--- src/rtl/shot_resolver.sv ---
// shot_resolver
//
// Projectile engine and hit judge. When the block is idle and fire is high, it
// latches the target and the launch parameters. It then steps a ball up a 32x32
// playfield. The ball reflects off the side walls. On the step where the ball
// reaches the target row, the shot is judged and result_valid pulses for one
// enabled cycle.
//
// Optional feature macro: SHOT_HIT_WINDOW_EN
//   defined   : a hit is scored when |ball_x - tx| <= 1
//   undefined : a hit is scored only on an exact column match
//
// Ports:
//   clk          in   system clock, rising edge
//   reset        in   asynchronous active-high reset
//   ena          in   global enable; all state freezes while low
//   fire         in   launch request, sampled only in IDLE
//   start_x[4:0] in   launch column
//   dx_in[2:0]   in   signed horizontal step (-4 is clamped to -3)
//   target_x[4:0] in  target column
//   target_y[4:0] in  target row (0 means 32 steps)
//   ball_x[4:0]  out  current ball column
//   ball_y[4:0]  out  current ball row
//   busy         out  high in FLIGHT and RESULT
//   result_valid out  pulse when a shot is judged
//   hit          out  verdict of the last judged shot
//   hit_count[3:0] out number of hits, saturating at 15
//
// Parameter:
//   STEP_DIV     enabled clock cycles per ball step (1..16)
//
// State | meaning
// ------+---------------------------------------------
// IDLE  | waiting for fire; ball outputs hold last shot
// FLIGHT| ball stepping every STEP_DIV enabled cycles
// RESULT| result_valid high; next enabled edge -> IDLE

module shot_resolver #(
    parameter int STEP_DIV = 4
) (
    input  logic       clk,
    input  logic       reset,
    input  logic       ena,
    input  logic       fire,
    input  logic [4:0] start_x,
    input  logic [2:0] dx_in,
    input  logic [4:0] target_x,
    input  logic [4:0] target_y,
    output logic [4:0] ball_x,
    output logic [4:0] ball_y,
    output logic       busy,
    output logic       result_valid,
    output logic       hit,
    output logic [3:0] hit_count
);

    typedef enum logic [1:0] {
        IDLE   = 2'd0,
        FLIGHT = 2'd1,
        RESULT = 2'd2
    } state_t;

    localparam logic [3:0] DIV_LAST = 4'(STEP_DIV - 1);

    state_t            state;
    logic [3:0]        div;
    logic [4:0]        tx;
    logic [4:0]        ty;
    logic signed [2:0] dx;

    logic signed [6:0] pos_ext;
    logic signed [6:0] dx_ext;
    logic signed [6:0] sum;
    logic signed [6:0] neg_sum;
    logic signed [6:0] far_sum;
    logic [4:0]        next_x;
    logic [4:0]        next_y;
    logic              reflect;
    logic              next_hit;
    logic [5:0]        diff;
    logic [5:0]        abs_diff;

    // -4 has no positive counterpart in 3 bits, so it is pulled in to -3
    function automatic logic signed [2:0] clamp_dx(input logic [2:0] raw);
        return (raw == 3'b100) ? 3'sb101 : $signed(raw);
    endfunction

    // One ball step with wall reflection, and the verdict it would produce
    always_comb begin
        pos_ext  = $signed({2'b00, ball_x});
        dx_ext   = {{4{dx[2]}}, dx};
        sum      = pos_ext + dx_ext;
        neg_sum  = -sum;
        far_sum  = 7'sd62 - sum;
        reflect  = 1'b0;
        next_x   = sum[4:0];
        if (sum < 7'sd0) begin
            next_x  = neg_sum[4:0];
            reflect = 1'b1;
        end else if (sum > 7'sd31) begin
            next_x  = far_sum[4:0];
            reflect = 1'b1;
        end
        // 5-bit row wraps, so ty == 0 matches after 32 steps
        next_y   = ball_y + 5'd1;
        diff     = {1'b0, next_x} - {1'b0, tx};
        abs_diff = diff[5] ? (6'd0 - diff) : diff;
`ifdef SHOT_HIT_WINDOW_EN
        next_hit = (abs_diff <= 6'd1);
`else
        next_hit = (abs_diff == 6'd0);
`endif
    end

    always_ff @(posedge clk or posedge reset) begin
        if (reset) begin
            state        <= IDLE;
            div          <= 4'd0;
            tx           <= 5'd0;
            ty           <= 5'd0;
            dx           <= 3'sd0;
            ball_x       <= 5'd0;
            ball_y       <= 5'd0;
            busy         <= 1'b0;
            result_valid <= 1'b0;
            hit          <= 1'b0;
            hit_count    <= 4'd0;
        end else if (ena) begin
            case (state)
                IDLE: begin
                    result_valid <= 1'b0;
                    if (fire) begin
                        tx     <= target_x;
                        ty     <= target_y;
                        dx     <= clamp_dx(dx_in);
                        ball_x <= start_x;
                        ball_y <= 5'd0;
                        div    <= 4'd0;
                        busy   <= 1'b1;
                        state  <= FLIGHT;
                    end
                end
                FLIGHT: begin
                    if (div == DIV_LAST) begin
                        div    <= 4'd0;
                        ball_x <= next_x;
                        ball_y <= next_y;
                        if (reflect) begin
                            dx <= -dx;
                        end
                        if (next_y == ty) begin
                            hit          <= next_hit;
                            result_valid <= 1'b1;
                            state        <= RESULT;
                            if (next_hit && hit_count != 4'd15) begin
                                hit_count <= hit_count + 4'd1;
                            end
                        end
                    end else begin
                        div <= div + 4'd1;
                    end
                end
                RESULT: begin
                    result_valid <= 1'b0;
                    busy         <= 1'b0;
                    state        <= IDLE;
                end
                default: begin
                    result_valid <= 1'b0;
                    busy         <= 1'b0;
                    state        <= IDLE;
                end
            endcase
        end
    end

endmodule

--- config.mk ---
export PLATFORM = asap7
export DESIGN_NAME = shot_resolver
export DESIGN_NICKNAME = d
export VERILOG_FILES = /design/src/rtl/shot_resolver.sv
export SDC_FILE = /design/constraint.sdc
export NUM_CORES = 1
export LEC_CHECK = 0
export ABC_AREA = 1
export BUFFER_PORTS_ARGS = -buffer_cell BUFx3_ASAP7_75t_R
export CAP_MARGIN = 0
export CORE_ASPECT_RATIO = 0.7
export CORE_MARGIN = 2.5
export CORE_UTILIZATION = 45
export CORNER = BC
export DETAILED_ROUTE_END_ITERATION = 16
export GPL_TIMING_DRIVEN = 0
export PLACE_DENSITY = 0.78
export SETUP_SLACK_MARGIN = 2.0
export SYNTH_ARGS = -nofsm -noshare
export SYNTH_HDL_FRONTEND = slang
export SYNTH_SLANG_ARGS = --single-unit
--- constraint.sdc ---
# times in ps, capacitances in fF
create_clock -name clk -period 439 [get_ports clk]
set_clock_uncertainty 15 [all_clocks]
set_input_delay 43.9 -clock clk [delete_from_list [all_inputs] [get_ports clk]]
set_output_delay 43.9 -clock clk [all_outputs]
set_load 2 [all_outputs]
-- Word level (Yosys, flattened, before mapping)
Index checks and enable logic that the tools add are counted.
- equal/unequal tests: 9
- $add $sub $neg: 9
- order comparisons: 2
- multiplexer cells: 28
- bitwise logic cells: 1
- reduce and logical (&&, ||, !) cells: 13
- operators with widths (cell ; number):
    5-bit 2-to-1 mux ; 6
    5-bit case mux with 2 select lines ; 2
    3-bit 2-to-1 mux ; 4
    3-bit AND reduction ; 4
    4-bit AND reduction ; 3
    5-bit AND reduction ; 2
    4-bit by 1-bit adder with 4-bit output, second input constant ; 2
    4-bit 2-to-1 mux ; 2
    2-bit inequality test, second input constant ; 4
    4-bit case mux with 2 select lines ; 1
    6-bit by 3-bit adder with 7-bit output ; 1
    7-bit by 6-bit > comparator with 1-bit output, second input constant ; 1
    7-bit by 1-bit < comparator with 1-bit output, second input constant ; 1
    6-bit zero test ; 1
    1-bit 2-to-1 mux ; 6
    2-bit 2-to-1 mux ; 3
    6-bit 2-to-1 mux ; 1
    3-bit case mux with 2 select lines ; 1
    1-bit by 6-bit subtractor with 6-bit output, first input constant ; 1
    5-bit by 5-bit subtractor with 6-bit output ; 1
    5-bit by 1-bit adder with 5-bit output, second input constant ; 1
    5-bit == test ; 1
    5-bit negation ; 1
    2-bit by 5-bit subtractor with 5-bit output, first input constant ; 1
    other kinds (11) ; 11
- output and inout port bits: 17
- flip-flop bits (word level): 36
- input port bits: 22
- logic and storage cells: 73

-- Depth between registers and ports, before layout
Gate-level depths: netlist (run 1).
- depth in word-level cells: 10
- gate-level depth with buffers: 15
- depth with buffers taken out: 14

-- Worst setup path after synthesis (run 1)
OpenSTA, ideal clock, no wires.
- path kind: reg-to-reg
- from: reg dx[0]
- to: reg hit_count[1]
- slack: 115.7 ps
- buffers on the path: 1
- stages on the path, launching flop included: 16
- library setup time: 15.0 ps
- arrival: 293.4 ps
- period minus slack after synthesis: 323.3 ps
- data required time: 409.0 ps
- cell sequence: DFFASRHQNx1 -> BUFx6f -> NOR2x1 -> INVx1 -> FAx1 -> NOR2x1 -> INVx1 -> NAND2x1 -> AOI21x1 -> NOR2x1 -> AOI21x1 -> NAND2x1 -> NOR2x2 -> NAND2x1 -> OAI21x1 -> NAND2x2
- longest elaborated chain between the ends: 10
- elaborated cells on any way between the ends: 13
- classes of those cells: add/sub: 5; order compare: 2; mux: 3; reduce/logical: 3
- RTL lines (element ; line ; text):
    start: declaration ; 69 ; logic signed [2:0] dx;
    start signal: assignment ; 135 ; dx <= clamp_dx(dx_in);
    start signal: assignment ; 149 ; dx <= -dx;
    6-bit by 3-bit adder with 7-bit output * ; 92 ; sum = pos_ext + dx_ext;
    7-bit by 6-bit > comparator with 1-bit output / 2-bit by 5-bit subtractor with 5-bit output (equally long branches) ; 100, 94 ;
    5-bit 2-to-1 mux ; 100 ; end else if (sum > 7'sd31) begin
    5-bit 2-to-1 mux * ; 97 ; if (sum < 7'sd0) begin
    5-bit by 5-bit subtractor with 6-bit output * ; 106 ; diff = {1'b0, next_x} - {1'b0, tx};
    1-bit by 6-bit subtractor with 6-bit output ; 107 ; abs_diff = diff[5] ? (6'd0 - diff) : diff;
    6-bit 2-to-1 mux * ; 107 ;
    6-bit zero test * ; 111 ; next_hit = (abs_diff == 6'd0);
    1-bit logical AND * ; 155 ; if (next_hit && hit_count != 4'd15) begin
    5-bit AND reduction (no line) * ; - ;
    end signal: assignment ; 156 ; hit_count <= hit_count + 4'd1;
    end: declaration ; 54 ; output logic [3:0] hit_count
Every way passes the cells marked *; elsewhere a longest branch is shown, timed or not.
A chain may end at the register's enable or synchronous reset.

-- Worst setup path after layout (run 1)
- from: reg ball_x[0]
- to: reg hit_count[1]
- longest elaborated chain between the ends: 10
- elaborated cells on any way between the ends: 13
- classes of those cells: add/sub: 5; order compare: 2; mux: 3; reduce/logical: 3
- RTL lines (element ; line ; text):
    start: declaration ; 49 ; output logic [4:0] ball_x,
    start signal: assignment ; 136 ; ball_x <= start_x;
    start signal: assignment ; 146 ; ball_x <= next_x;
    6-bit by 3-bit adder with 7-bit output * ; 92 ;
    7-bit by 6-bit > comparator with 1-bit output / 2-bit by 5-bit subtractor with 5-bit output (equally long branches) ; 100, 94 ;
    5-bit 2-to-1 mux ; 100 ;
    5-bit 2-to-1 mux * ; 97 ;
    5-bit by 5-bit subtractor with 6-bit output * ; 106 ;
    1-bit by 6-bit subtractor with 6-bit output ; 107 ;
    6-bit 2-to-1 mux * ; 107 ;
    6-bit zero test * ; 111 ;
    1-bit logical AND * ; 155 ;
    5-bit AND reduction (no line) * ; - ;
Marked as above.

==> results of run 1 <==
==> final timing paths <==
path | from | to | slack (ps) | cells after the start
hold / removal | ena | state[1]$_DFFE_PP0P_ | 7 | 3
hold reg to reg | hit_count[3]$_DFFE_PP0P_ | hit_count[3]$_DFFE_PP0P_ | 23 | 1
min in group asynchronous | reset | div[3]$_DFFE_PP0P_ | 43 | 2
max in group asynchronous | reset | ball_y[1]$_DFFE_PP0P_ | 329 | 2
setup reg to reg | ball_x[0]$_DFFE_PP0P_ | hit_count[1]$_DFFE_PP0P_ | 76 | 14
setup / recovery | ball_x[0]$_DFFE_PP0P_ | hit_count[1]$_DFFE_PP0P_ | 76 | 14
==> registers in the layout, summed over array words and instances (netlist names) <==
register,cells
dx,3
busy,1
ty,5
div,4
hit_count,4
ball_y,5
tx,5
result_valid,1
ball_x,5
hit,1
state,2
==> Yosys cell counts, types with 9 or more instances <==
library cell / number
NOR2x1_ASAP7_75t_R: 38
INVx2_ASAP7_75t_R: 11
AOI21x1_ASAP7_75t_R: 15
OA21x2_ASAP7_75t_R: 14
INVx1_ASAP7_75t_R: 48
OAI21x1_ASAP7_75t_R: 17
DFFASRHQNx1_ASAP7_75t_R: 36
AO21x1_ASAP7_75t_R: 19
NAND2x2_ASAP7_75t_R: 9
XOR2x2_ASAP7_75t_R: 15
NAND2x1_ASAP7_75t_R: 33
NAND3x1_ASAP7_75t_R: 10
==> cell families (layout without fill, tap and decap cells) <==
logic type,after synthesis,count (layout),synth area share [%]
buffers and inverters,69,125,9.02
AND/OR/NAND/NOR,112,112,28.0
adder cells (fa/ha/maj),1,1,0.497
XOR/XNOR,22,22,8.70
flip-flops,36,36,33.2
AO/OA/AOI/OAI,77,77,20.4
other,1,36,0.106
==> cell usage in the layout (no fill, tap or decap), types with 4 or more instances in the layout <==
master | netlist | layout
BUFx2_ASAP7_75t_R | 5 | 17
AO32x1_ASAP7_75t_R | 4 | 4
NAND2x1_ASAP7_75t_R | 33 | 33
OAI21x1_ASAP7_75t_R | 17 | 17
AO22x1_ASAP7_75t_R | 4 | 4
NAND3x1_ASAP7_75t_R | 10 | 10
NOR2x1_ASAP7_75t_R | 38 | 38
BUFx4_ASAP7_75t_R | 0 | 5
OA21x2_ASAP7_75t_R | 14 | 14
AND3x1_ASAP7_75t_R | 7 | 7
XNOR2x2_ASAP7_75t_R | 4 | 4
AO21x1_ASAP7_75t_R | 19 | 19
BUFx3_ASAP7_75t_R | 0 | 38
AND2x2_ASAP7_75t_R | 7 | 7
TIEHIx1_ASAP7_75t_R | 1 | 36
NOR2x2_ASAP7_75t_R | 4 | 4
INVx1_ASAP7_75t_R | 48 | 48
NAND2x2_ASAP7_75t_R | 9 | 9
INVx2_ASAP7_75t_R | 11 | 11
XOR2x2_ASAP7_75t_R | 15 | 15
AOI21x1_ASAP7_75t_R | 15 | 15
DFFASRHQNx1_ASAP7_75t_R | 36 | 36
==> worst register-to-register path, stage by stage (launching register included) <==
cell and delay, ps:
DFFASRHQNx1_ASAP7_75t_R 55, NOR2x1_ASAP7_75t_R 19, INVx1_ASAP7_75t_R 13, FAx1_ASAP7_75t_R 90, NOR2x1_ASAP7_75t_R 30, INVx1_ASAP7_75t_R 16, NAND2x1_ASAP7_75t_R 14, AOI21x1_ASAP7_75t_R 10
NOR2x1_ASAP7_75t_R 16, AOI21x1_ASAP7_75t_R 11, NAND2x1_ASAP7_75t_R 14, NOR2x2_ASAP7_75t_R 12, NAND2x1_ASAP7_75t_R 14, OAI21x1_ASAP7_75t_R 12, NAND2x2_ASAP7_75t_R 10
==> routing by layer <==
metal,track usage (%),up-vias
M1,-,1135
M4,2.53,18
M6,0,0
M7,0,-
M5,1.09,0
M3,8.78,134
M2,11.9,1556
==> repair_timing <==
action / 4_1_cts / 5_1_grt
setup endpoints to repair: 0 / 0
hold buffers: 11 / 0
hold endpoints to repair: 11 / 0
==> through the flow <==
stage | setup slack, ps | std cells | hold slack (ps)
5_1_grt | 59.1 | 465 | 6.20
3_5_place_dp | 76.7 | 447 | 22.9
3_3_place_gp | 83.6 | 447 | 21.7
6_report | 75.7 | 465 | 7.01
2_1_floorplan | 116 | 353 | 20.8
4_1_cts | 74.0 | 465 | 6.51
==> final cells by class <==
cell class                      instances  area [µm²]  area share, %
Buffer                                  8       0.802           1.63
Clock buffer                            7       0.816           1.66
Inverter                               61        2.90           5.90
Multi-Input combinational cell        212        23.7           48.1
Sequential cell                        36        13.6           27.7
Tap cell                               56        1.63           3.32
Tie cell                               36        1.57           3.20
Timing Repair Buffer                   49        4.13           8.39
==> summary.txt, run 1 <==
Cells and area
  • Antenna fix cells: 0
  • Fraction of final layout cells with drive strength greater than 1: 32.3%
  • Utilization of the core after routing: 57.4%
  • Fill cell total of the finished layout: 481
  • Area added between synthesis and finish: 19.7%
  • Total Nets Final: 432
  • Layout Cell Area excl Fill: 49.2 µm²

GRT
  • Via count of the first global-routing pass: 2781
  • First-pass GRT wire length: 1350 µm
  • Overflow left after global routing: 0
  • Maximum number of pins on one net before global-route repair: 37
  • GRT Total Usage: 4.98%

CTS
  • H-tree depth: 2
  • PostCTS Resize Cnt: 0
  • CTS tree: done
  • Number of setup buffers added after CTS: 0
  • Number of buffers inserted during clock tree synthesis: 5
  • Worst-path clk slew: 16 ps
  • Sinks on the clock net: 36
  • Clock latency reported for the late side of the worst-skew pair: 42 ps
  • Maximum clock insertion buffer count: 2
  • Clock Root Buffer: BUFx4_ASAP7_75t_R

Drt
  • First-iteration detailed-routing DRC count: 54
  • Routed M2 length: 360 µm
  • Residual DRC count: 0
  • First drt pass iteration count: 3
  • Vias after detailed routing: 2843
  • Per-cell routed wire length: 1.80 µm
  • M4 wire len: 97 µm
  • DRT Wirelength: 837 µm
  • M3 wirelength from detailed routing: 356 µm
  • Routed Antenna Nets: 0
  • Post-DR vias/cell: 6.11
  • Top metal layer carrying routed signals: M5

Timing
  • Total setup violations reported at the end of the flow: 0
  • Final hold violation count: 0
  • Unrepaired setup endpoints after global routing: false
  • Slew Viols, Final: 0
  • Relative slew slack: 28.2%
  • Max Clk Rate: 2750 MHz
  • Setup TNS after final layout: 0 ps
  • Slew at the pin closest to its max-slew limit: 230 ps
  • Final clock period utilization by the worst path: 82.8%
  • Final critical-path required period: 363 ps

Placed design
  • IO Port Bufs: 38
  • Routability Congestion: 0.545
  • Placed standard-cell area: 47.6 µm²
  • Detailed Place HPWL: 682 µm

Worst setup path
  • Worst endpoint required time: 452 ps
  • Crit path capture type: register
  • Maximum fanout along the worst path: 4
  • Element type at the critical path start: register
  • Arrival time of the worst setup path: 377 ps
  • Critical path class: reg2reg
  • Combined buffer and inverter count along the critical path: 2
  • Chain of cells forming the critical path: NOR2x1, INVx1, FAx1, NOR2x1, INVx1, NAND2x1, AOI21x1, NOR2x1, AOI21x1, NAND2x1, NOR2x2, NAND2x1, OAI21x1, NAND2x2
  • Kind of cell with the highest combined delay on the critical path: simple AND/OR/NAND/NOR gates
  • Worst-path cell with the longest stage delay: FAx1_ASAP7_75t_R
  • Highest cell delay on the worst timing path: 90 ps

Yosys
  • Average instance area after synthesis: 0.129 µm²
  • Count of synthesis-stage warnings from yosys: 1
  • Top flip-flop cell by instance count after synthesis: DFFASRHQNx1_ASAP7_75t_R
  • Post-synth ARST share: 100%
  • Top cells by area, synth: DFFASRHQNx1_ASAP7_75t_R (33%), NOR2x1_ASAP7_75t_R (8.1%), NAND2x1_ASAP7_75t_R (7.0%)
  • Total standard cell area after synthesis: 41.1 µm²
  • Fraction of post-synthesis cell area in the top cell type by area: 33.2%
  • Register area share after synthesis: 33.2%
  • Count of state elements after synthesis: 36
  • Post-synth top area cell: DFFASRHQNx1_ASAP7_75t_R
  • Number of instances in the synthesized netlist: 318
  • Library cells used by synthesis: 31

Die
  • Core area: 85.7 µm²
  • Die height: 13.0 µm
  • Die Footprint: 213 µm²
  • Effective utilization at floorplan: 47.9%
  • I/O pin cnt: 39
  • Width of the die: 16.4 µm
  • Number of standard-cell rows in the floorplan: 28

Job
  • Max-cap violations: 0

Status
  • Run status: finished clean

Min path
  • HP Class: in2reg
Power of run 1 is left out: the tool's default activity adds up to more than one toggle a clock period on the data nets, which glitch-free logic cannot reach.
==> run 2, diff against run 1 <==
==> constraint.sdc (replaced) <==
# times in ps, capacitances in fF
create_clock -name clk -period 375 [get_ports clk]
set_clock_uncertainty 15 [all_clocks]
set_input_delay 37.5 -clock clk [delete_from_list [all_inputs] [get_ports clk]]
set_output_delay 37.5 -clock clk [all_outputs]
set_load 2 [all_outputs]
==> summary.txt, run 2 (same netlist as run 1, synthesis figures left out) <==
Status
  • Run status: finished clean

Worst setup path
  • Logic depth of the worst setup path including buffers: 16 (+2)
  • Crit path capture type: register
  • Kind of cell with the highest combined delay on the critical path: simple AND/OR/NAND/NOR gates
  • Combined buffer and inverter count along the critical path: 4 (+2)
  • Arrival time of the worst setup path: 344 ps (-33 ps)
  • Highest cell delay on the worst timing path: 56 ps (-34 ps)
  • Maximum fanout along the worst path: 6 (+2)
  • Chain of cells forming the critical path: BUFx6f, NOR2x1, INVx1, FAx1, BUFx3, NOR2x1, INVx1, NAND2x1, AOI21x1, NOR2x1, AOI21x1, NAND2x1, NOR2x2, NAND2x1, OAI21x1, NAND2x2
  • Length in cells of the worst reg-to-reg path: 16 (+2)
  • Critical path class: reg2reg
  • Element type at the critical path start: register
  • Worst-path cell with the longest stage delay: FAx1_ASAP7_75t_R
  • Worst endpoint required time: 388 ps (-64 ps)

Drt
  • Routed Antenna Nets: 0 (unchanged)
  • Residual DRC count: 0 (unchanged)
  • Post-DR vias/cell: 6.14 (+0.37%)
  • Vias after detailed routing: 2872 (+1.0%)
  • First-iteration detailed-routing DRC count: 72 (+33%)
  • DRT Wirelength: 841 µm (+0.48%)
  • First drt pass iteration count: 3 (unchanged)
  • Per-cell routed wire length: 1.80 µm (-0.17%)

Timing
  • Slew at the pin closest to its max-slew limit: 229 ps (-0.155 ps)
  • Total setup violations reported at the end of the flow: 0 (unchanged)
  • Unrepaired setup endpoints after global routing: false
  • Final hold violation count: 0 (unchanged)
  • Final critical-path required period: 331 ps (-32.5 ps)
  • Slew Viols, Final: 0 (unchanged)
  • Setup TNS after final layout: 0 ps (unchanged)
  • Final clock period utilization by the worst path: 88.2% (+5.5 points)
  • Relative slew slack: 28.3% (+0.048 points)
  • Max Clk Rate: 3020 MHz (+9.8%)

CTS
  • Clock latency reported for the late side of the worst-skew pair: 42 ps (about the same)
  • Worst-path clk slew: 17 ps (about the same)
  • Clock Root Buffer: BUFx4_ASAP7_75t_R
  • CTS tree: done
  • Maximum clock insertion buffer count: 2 (unchanged)
  • Number of buffers inserted during clock tree synthesis: 5 (unchanged)
  • Sinks on the clock net: 36 (unchanged)
  • H-tree depth: 2 (unchanged)

Die
  • Core area: 85.7 µm² (unchanged)
  • Effective utilization at floorplan: 47.9% (unchanged)
  • Number of standard-cell rows in the floorplan: 28 (unchanged)
  • I/O pin cnt: 39 (unchanged)
  • Die Footprint: 213 µm² (unchanged)
  • Die height: 13.0 µm (unchanged)
  • Width of the die: 16.4 µm (unchanged)

Cells and area
  • Leading cell type in the layout, fill and taps excluded: INVx1_ASAP7_75t_R
  • Total Nets Final: 435 (+0.69%)
  • Antenna fix cells: 0 (unchanged)
  • Utilization of the core after routing: 57.7% (+0.29 points)
  • Area added between synthesis and finish: 20.3%
  • Commonest cells after routing, fill and taps aside: INVx1_ASAP7_75t_R (48), BUFx3_ASAP7_75t_R (40), NOR2x1_ASAP7_75t_R (38), DFFASRHQNx1_ASAP7_75t_R (36), TIEHIx1_ASAP7_75t_R (36)
  • Fraction of final layout cells with drive strength greater than 1: 32.8% (+0.49 points)

Min path
  • HP Class: in2reg
  • Worst hold path depth: 3 (unchanged)

GRT
  • Maximum number of pins on one net before global-route repair: 37 (unchanged)
  • Via count of the first global-routing pass: 2781 (unchanged)
  • GRT Total Usage: 4.98% (unchanged)
  • First-pass GRT wire length: 1350 µm (unchanged)
  • Overflow left after global routing: 0 (unchanged)

Placed design
  • Routability Congestion: 0.545 (unchanged)
  • IO Port Bufs: 38 (unchanged)
  • Detailed Place HPWL: 682 µm (unchanged)

Job
  • Max-cap violations: 0 (unchanged)
[run 2: per-layer routing]
layer,part of all wire (%),GRT usage [%],routed length (µm),vias up
M7,0,0,0,-
M3,43,8.78,359,151
M1,-,-,-,1140
M6,0,0,0,0
M4,12,2.53,102,18
M5,2.6,1.09,22,0
M2,42,11.9,357,1563
[run 2: what timing repair did]
item | CTS | global route
resized for setup | 0 | 0
hold buffers | 11 | 1
endpoints found under the hold margin | 11 | 1
setup buffers | 0 | 2
setup endpoints to repair | 0 | 3
[run 2: final cells by class]
class                           count  area (µm²)
Buffer                              8       0.802
Clock buffer                        7       0.816
Fill cell                         479        36.3
Inverter                           61        2.90
Multi-Input combinational cell    212        23.7
Sequential cell                    36        13.6
Tap cell                           56        1.63
Tie cell                           36        1.57
Timing Repair Buffer               52        4.37
[run 2: per-stage QoR]
step	setup slack, ps	hold slack [ps]	cell area [µm²]	instances
2_1_floorplan	51.7	18.2	42.6	353
3_3_place_gp	19.6	21.7	47.6	447
3_5_place_dp	12.7	22.9	47.6	447
4_1_cts	9.99	0.106	49.2	465
5_1_grt	31.4	2.14	49.4	468
6_report	44.1	3.72	49.4	468
[run 2: final timing paths]
| path | endpoint | from | slack (ps) |
|---|---|---|---|
| worst max-delay path | hit_count[2]$_DFFE_PP0P_ | dx[0]$_DFFE_PP0P_ | 44 |
| worst min-delay path | ty[0]$_DFFE_PP0P_ | target_y[0] | 4 |
| worst max register to register | hit_count[2]$_DFFE_PP0P_ | dx[0]$_DFFE_PP0P_ | 44 |
| worst min register to register | hit_count[3]$_DFFE_PP0P_ | hit_count[3]$_DFFE_PP0P_ | 23 |
| max in group asynchronous | ball_y[1]$_DFFE_PP0P_ | reset | 272 |
| min in group asynchronous | div[3]$_DFFE_PP0P_ | reset | 36 |
[run 2: worst min-delay path: cells and delay by family]
kind                   cells  cell delay (ps)
buffers and inverters      2               22
AOI/OAI and AO/OA          1               14
Power of run 2 is left out for the same reason.
==> run 3, diff against run 2 <==
--- a/config.mk
+++ b/config.mk
@@ -15,6 +15,7 @@
 export DETAILED_ROUTE_END_ITERATION = 16
 export GPL_TIMING_DRIVEN = 0
 export PLACE_DENSITY = 0.78
+export REMOVE_ABC_BUFFERS = 1
 export SETUP_SLACK_MARGIN = 2.0
 export SYNTH_ARGS = -nofsm -noshare
 export SYNTH_HDL_FRONTEND = slang
==> summary.txt, run 3 (same netlist as run 1, synthesis figures left out) <==
Drt
  • M3 wirelength from detailed routing: 355 µm (-1.1%)
  • Routed M2 length: 344 µm (-3.6%)
  • Vias after detailed routing: 2928 (+1.9%)
  • First-iteration detailed-routing DRC count: 90 (+25%)
  • M4 wire len: 100 µm (-2.0%)
  • Per-cell routed wire length: 1.78 µm (-0.99%)
  • Routed Antenna Nets: 0 (unchanged)
  • First drt pass iteration count: 3 (unchanged)
  • Post-DR vias/cell: 6.34 (+3.3%)
  • DRT Wirelength: 822 µm (-2.3%)
  • Residual DRC count: 0 (unchanged)

Cells and area
  • Total Nets Final: 428 (-1.6%)
  • Utilization of the core after routing: 56.9% (-0.80 points)
  • Commonest cells after routing, fill and taps aside: INVx1_ASAP7_75t_R (48), BUFx3_ASAP7_75t_R (41), NOR2x1_ASAP7_75t_R (38), DFFASRHQNx1_ASAP7_75t_R (36), TIEHIx1_ASAP7_75t_R (36)
  • Fraction of final layout cells with drive strength greater than 1: 31.8% (-0.99 points)
  • Layout Cell Area excl Fill: 48.7 µm² (-1.4%)
  • Leading cell type in the layout, fill and taps excluded: INVx1_ASAP7_75t_R
  • Antenna fix cells: 0 (unchanged)
  • Area added between synthesis and finish: 18.7%

Timing
  • Slew at the pin closest to its max-slew limit: 232 ps (+2.67 ps)
  • Relative slew slack: 27.5% (-0.83 points)
  • Total setup violations reported at the end of the flow: 0 (unchanged)
  • Unrepaired setup endpoints after global routing: false
  • Max Clk Rate: 2920 MHz (-3.5%)
  • Setup TNS after final layout: 0 ps (unchanged)
  • Final critical-path required period: 343 ps (+11.9 ps)
  • Slew Viols, Final: 0 (unchanged)
  • Min setup slack post-route: 32.3 ps (-11.9 ps)
  • Final hold violation count: 0 (unchanged)
  • Final clock period utilization by the worst path: 91.4% (+3.2 points)

Placed design
  • Worst-case setup slack after placement: 17.0 ps (+4.32 ps)
  • Detailed Place HPWL: 667 µm (-2.2%)
  • Placed standard-cell area: 46.8 µm² (-1.7%)
  • Routability Congestion: 0.536 (-1.6%)
  • IO Port Bufs: 38 (unchanged)

Die
  • Number of standard-cell rows in the floorplan: 28 (unchanged)
  • Width of the die: 16.4 µm (unchanged)
  • Core area: 85.7 µm² (unchanged)
  • Effective utilization at floorplan: 47.9% (unchanged)
  • Die Footprint: 213 µm² (unchanged)
  • I/O pin cnt: 39 (unchanged)
  • Die height: 13.0 µm (unchanged)

Worst setup path
  • Setup slack on the worst flop-to-flop path: 32 ps (-12 ps)
  • Element type at the critical path start: register
  • Critical path class: reg2reg
  • Endpoint of the worst-slack reg-to-reg timing path: hit_count[1]$_DFFE_PP0P_
  • Crit path capture type: register
  • Critical Path Source: dx[0]$_DFFE_PP0P_
  • Length in cells of the worst reg-to-reg path: 15 (-1)
  • Reg-to-reg critical path startpoint: dx[0]$_DFFE_PP0P_
  • Arrival time of the worst setup path: 357 ps (+13 ps)
  • Worst endpoint required time: 390 ps (about the same)
  • Maximum fanout along the worst path: 6 (unchanged)
  • Critical Path Sink: hit_count[1]$_DFFE_PP0P_

CTS
  • PostCTS Resize Cnt: 0 (unchanged)
  • Maximum clock insertion buffer count: 2 (unchanged)
  • Clock Root Buffer: BUFx4_ASAP7_75t_R
  • Number of buffers inserted during clock tree synthesis: 5 (unchanged)
  • CTS tree: done
  • Sinks on the clock net: 36 (unchanged)
  • Clock latency reported for the late side of the worst-skew pair: 42 ps (about the same)
  • H-tree depth: 2 (unchanged)
  • Worst-path clk slew: 17 ps (about the same)

GRT
  • Overflow left after global routing: 0 (unchanged)
  • Via count of the first global-routing pass: 2587 (-7.0%)
  • Maximum number of pins on one net before global-route repair: 37 (unchanged)
  • GRT Total Usage: 4.73% (-0.25 points)
  • First-pass GRT wire length: 1300 µm (-4.0%)

Min path
  • HP Class: in2reg
  • Hold path startpoint: target_y[2]

Job
  • Max-cap violations: 0 (unchanged)

Status
  • Run status: finished clean
[run 3: changes by cell type in the layout (fill, tap and decap cells not counted), sizes merged]
cell / change
BUF: -7
INV: +1
[run 3: per-stage QoR]
step,hold slack [ps],std cells
3_3_place_gp,21.8,439
6_report,2.46,462
4_1_cts,1.84,459
5_1_grt,1.02,462
2_1_floorplan,18.2,345
3_5_place_dp,22.2,439
[run 3: worst min path at each step]
stage	endpoint	depth (start not counted)	slack, ps
3_5_place_dp	hit_count[3]$_DFFE_PP0P_	1	22
6_report	ty[2]$_DFFE_PP0P_	3	2
5_1_grt	tx[1]$_DFFE_PP0P_	3	1
4_1_cts	tx[1]$_DFFE_PP0P_	3	2
2_1_floorplan	state[1]$_DFFE_PP0P_	1	18
3_3_place_gp	hit_count[3]$_DFFE_PP0P_	1	22
[run 3: what timing repair did]
| action | CTS | global route |
|---|---|---|
| endpoints found under the hold margin | 11 | 0 |
| hold buffers | 12 | 0 |
| endpoints found under the setup margin | 0 | 3 |
| setup buffers | 0 | 3 |
[run 3: layout make-up]
class                   count  area [µm²]
clock buffers               7       0.758
clock inverters             1      0.0875
fillers                   452        37.0
inverters                  61        2.90
multi-input cells         212        23.7
flip-flops and latches     36        13.6
well taps                  56        1.63
tie cells                  36        1.57
repair buffers             53        4.46
[run 3: critical path: stages (launching register included)]
cell	delay [ps]
DFFASRHQNx1_ASAP7_75t_R	63
NOR2x1_ASAP7_75t_R	19
INVx1_ASAP7_75t_R	12
FAx1_ASAP7_75t_R	57
BUFx3_ASAP7_75t_R	21
NOR2x1_ASAP7_75t_R	14
INVx1_ASAP7_75t_R	14
NAND2x1_ASAP7_75t_R	13
AOI21x1_ASAP7_75t_R	10
NOR2x1_ASAP7_75t_R	16
AOI21x1_ASAP7_75t_R	10
NAND2x1_ASAP7_75t_R	14
NOR2x2_ASAP7_75t_R	11
NAND2x1_ASAP7_75t_R	13
OAI21x1_ASAP7_75t_R	12
NAND2x2_ASAP7_75t_R	11
[run 3: per-layer routing]
metal | GRT usage, % | part of all wire (%)
M7 | 0 | 0
M6 | 0 | 0
M5 | 0.990 | 2.7
M4 | 2.70 | 12
M3 | 8.08 | 43
M2 | 11.4 | 42
Power of run 3 is left out for the same reason.
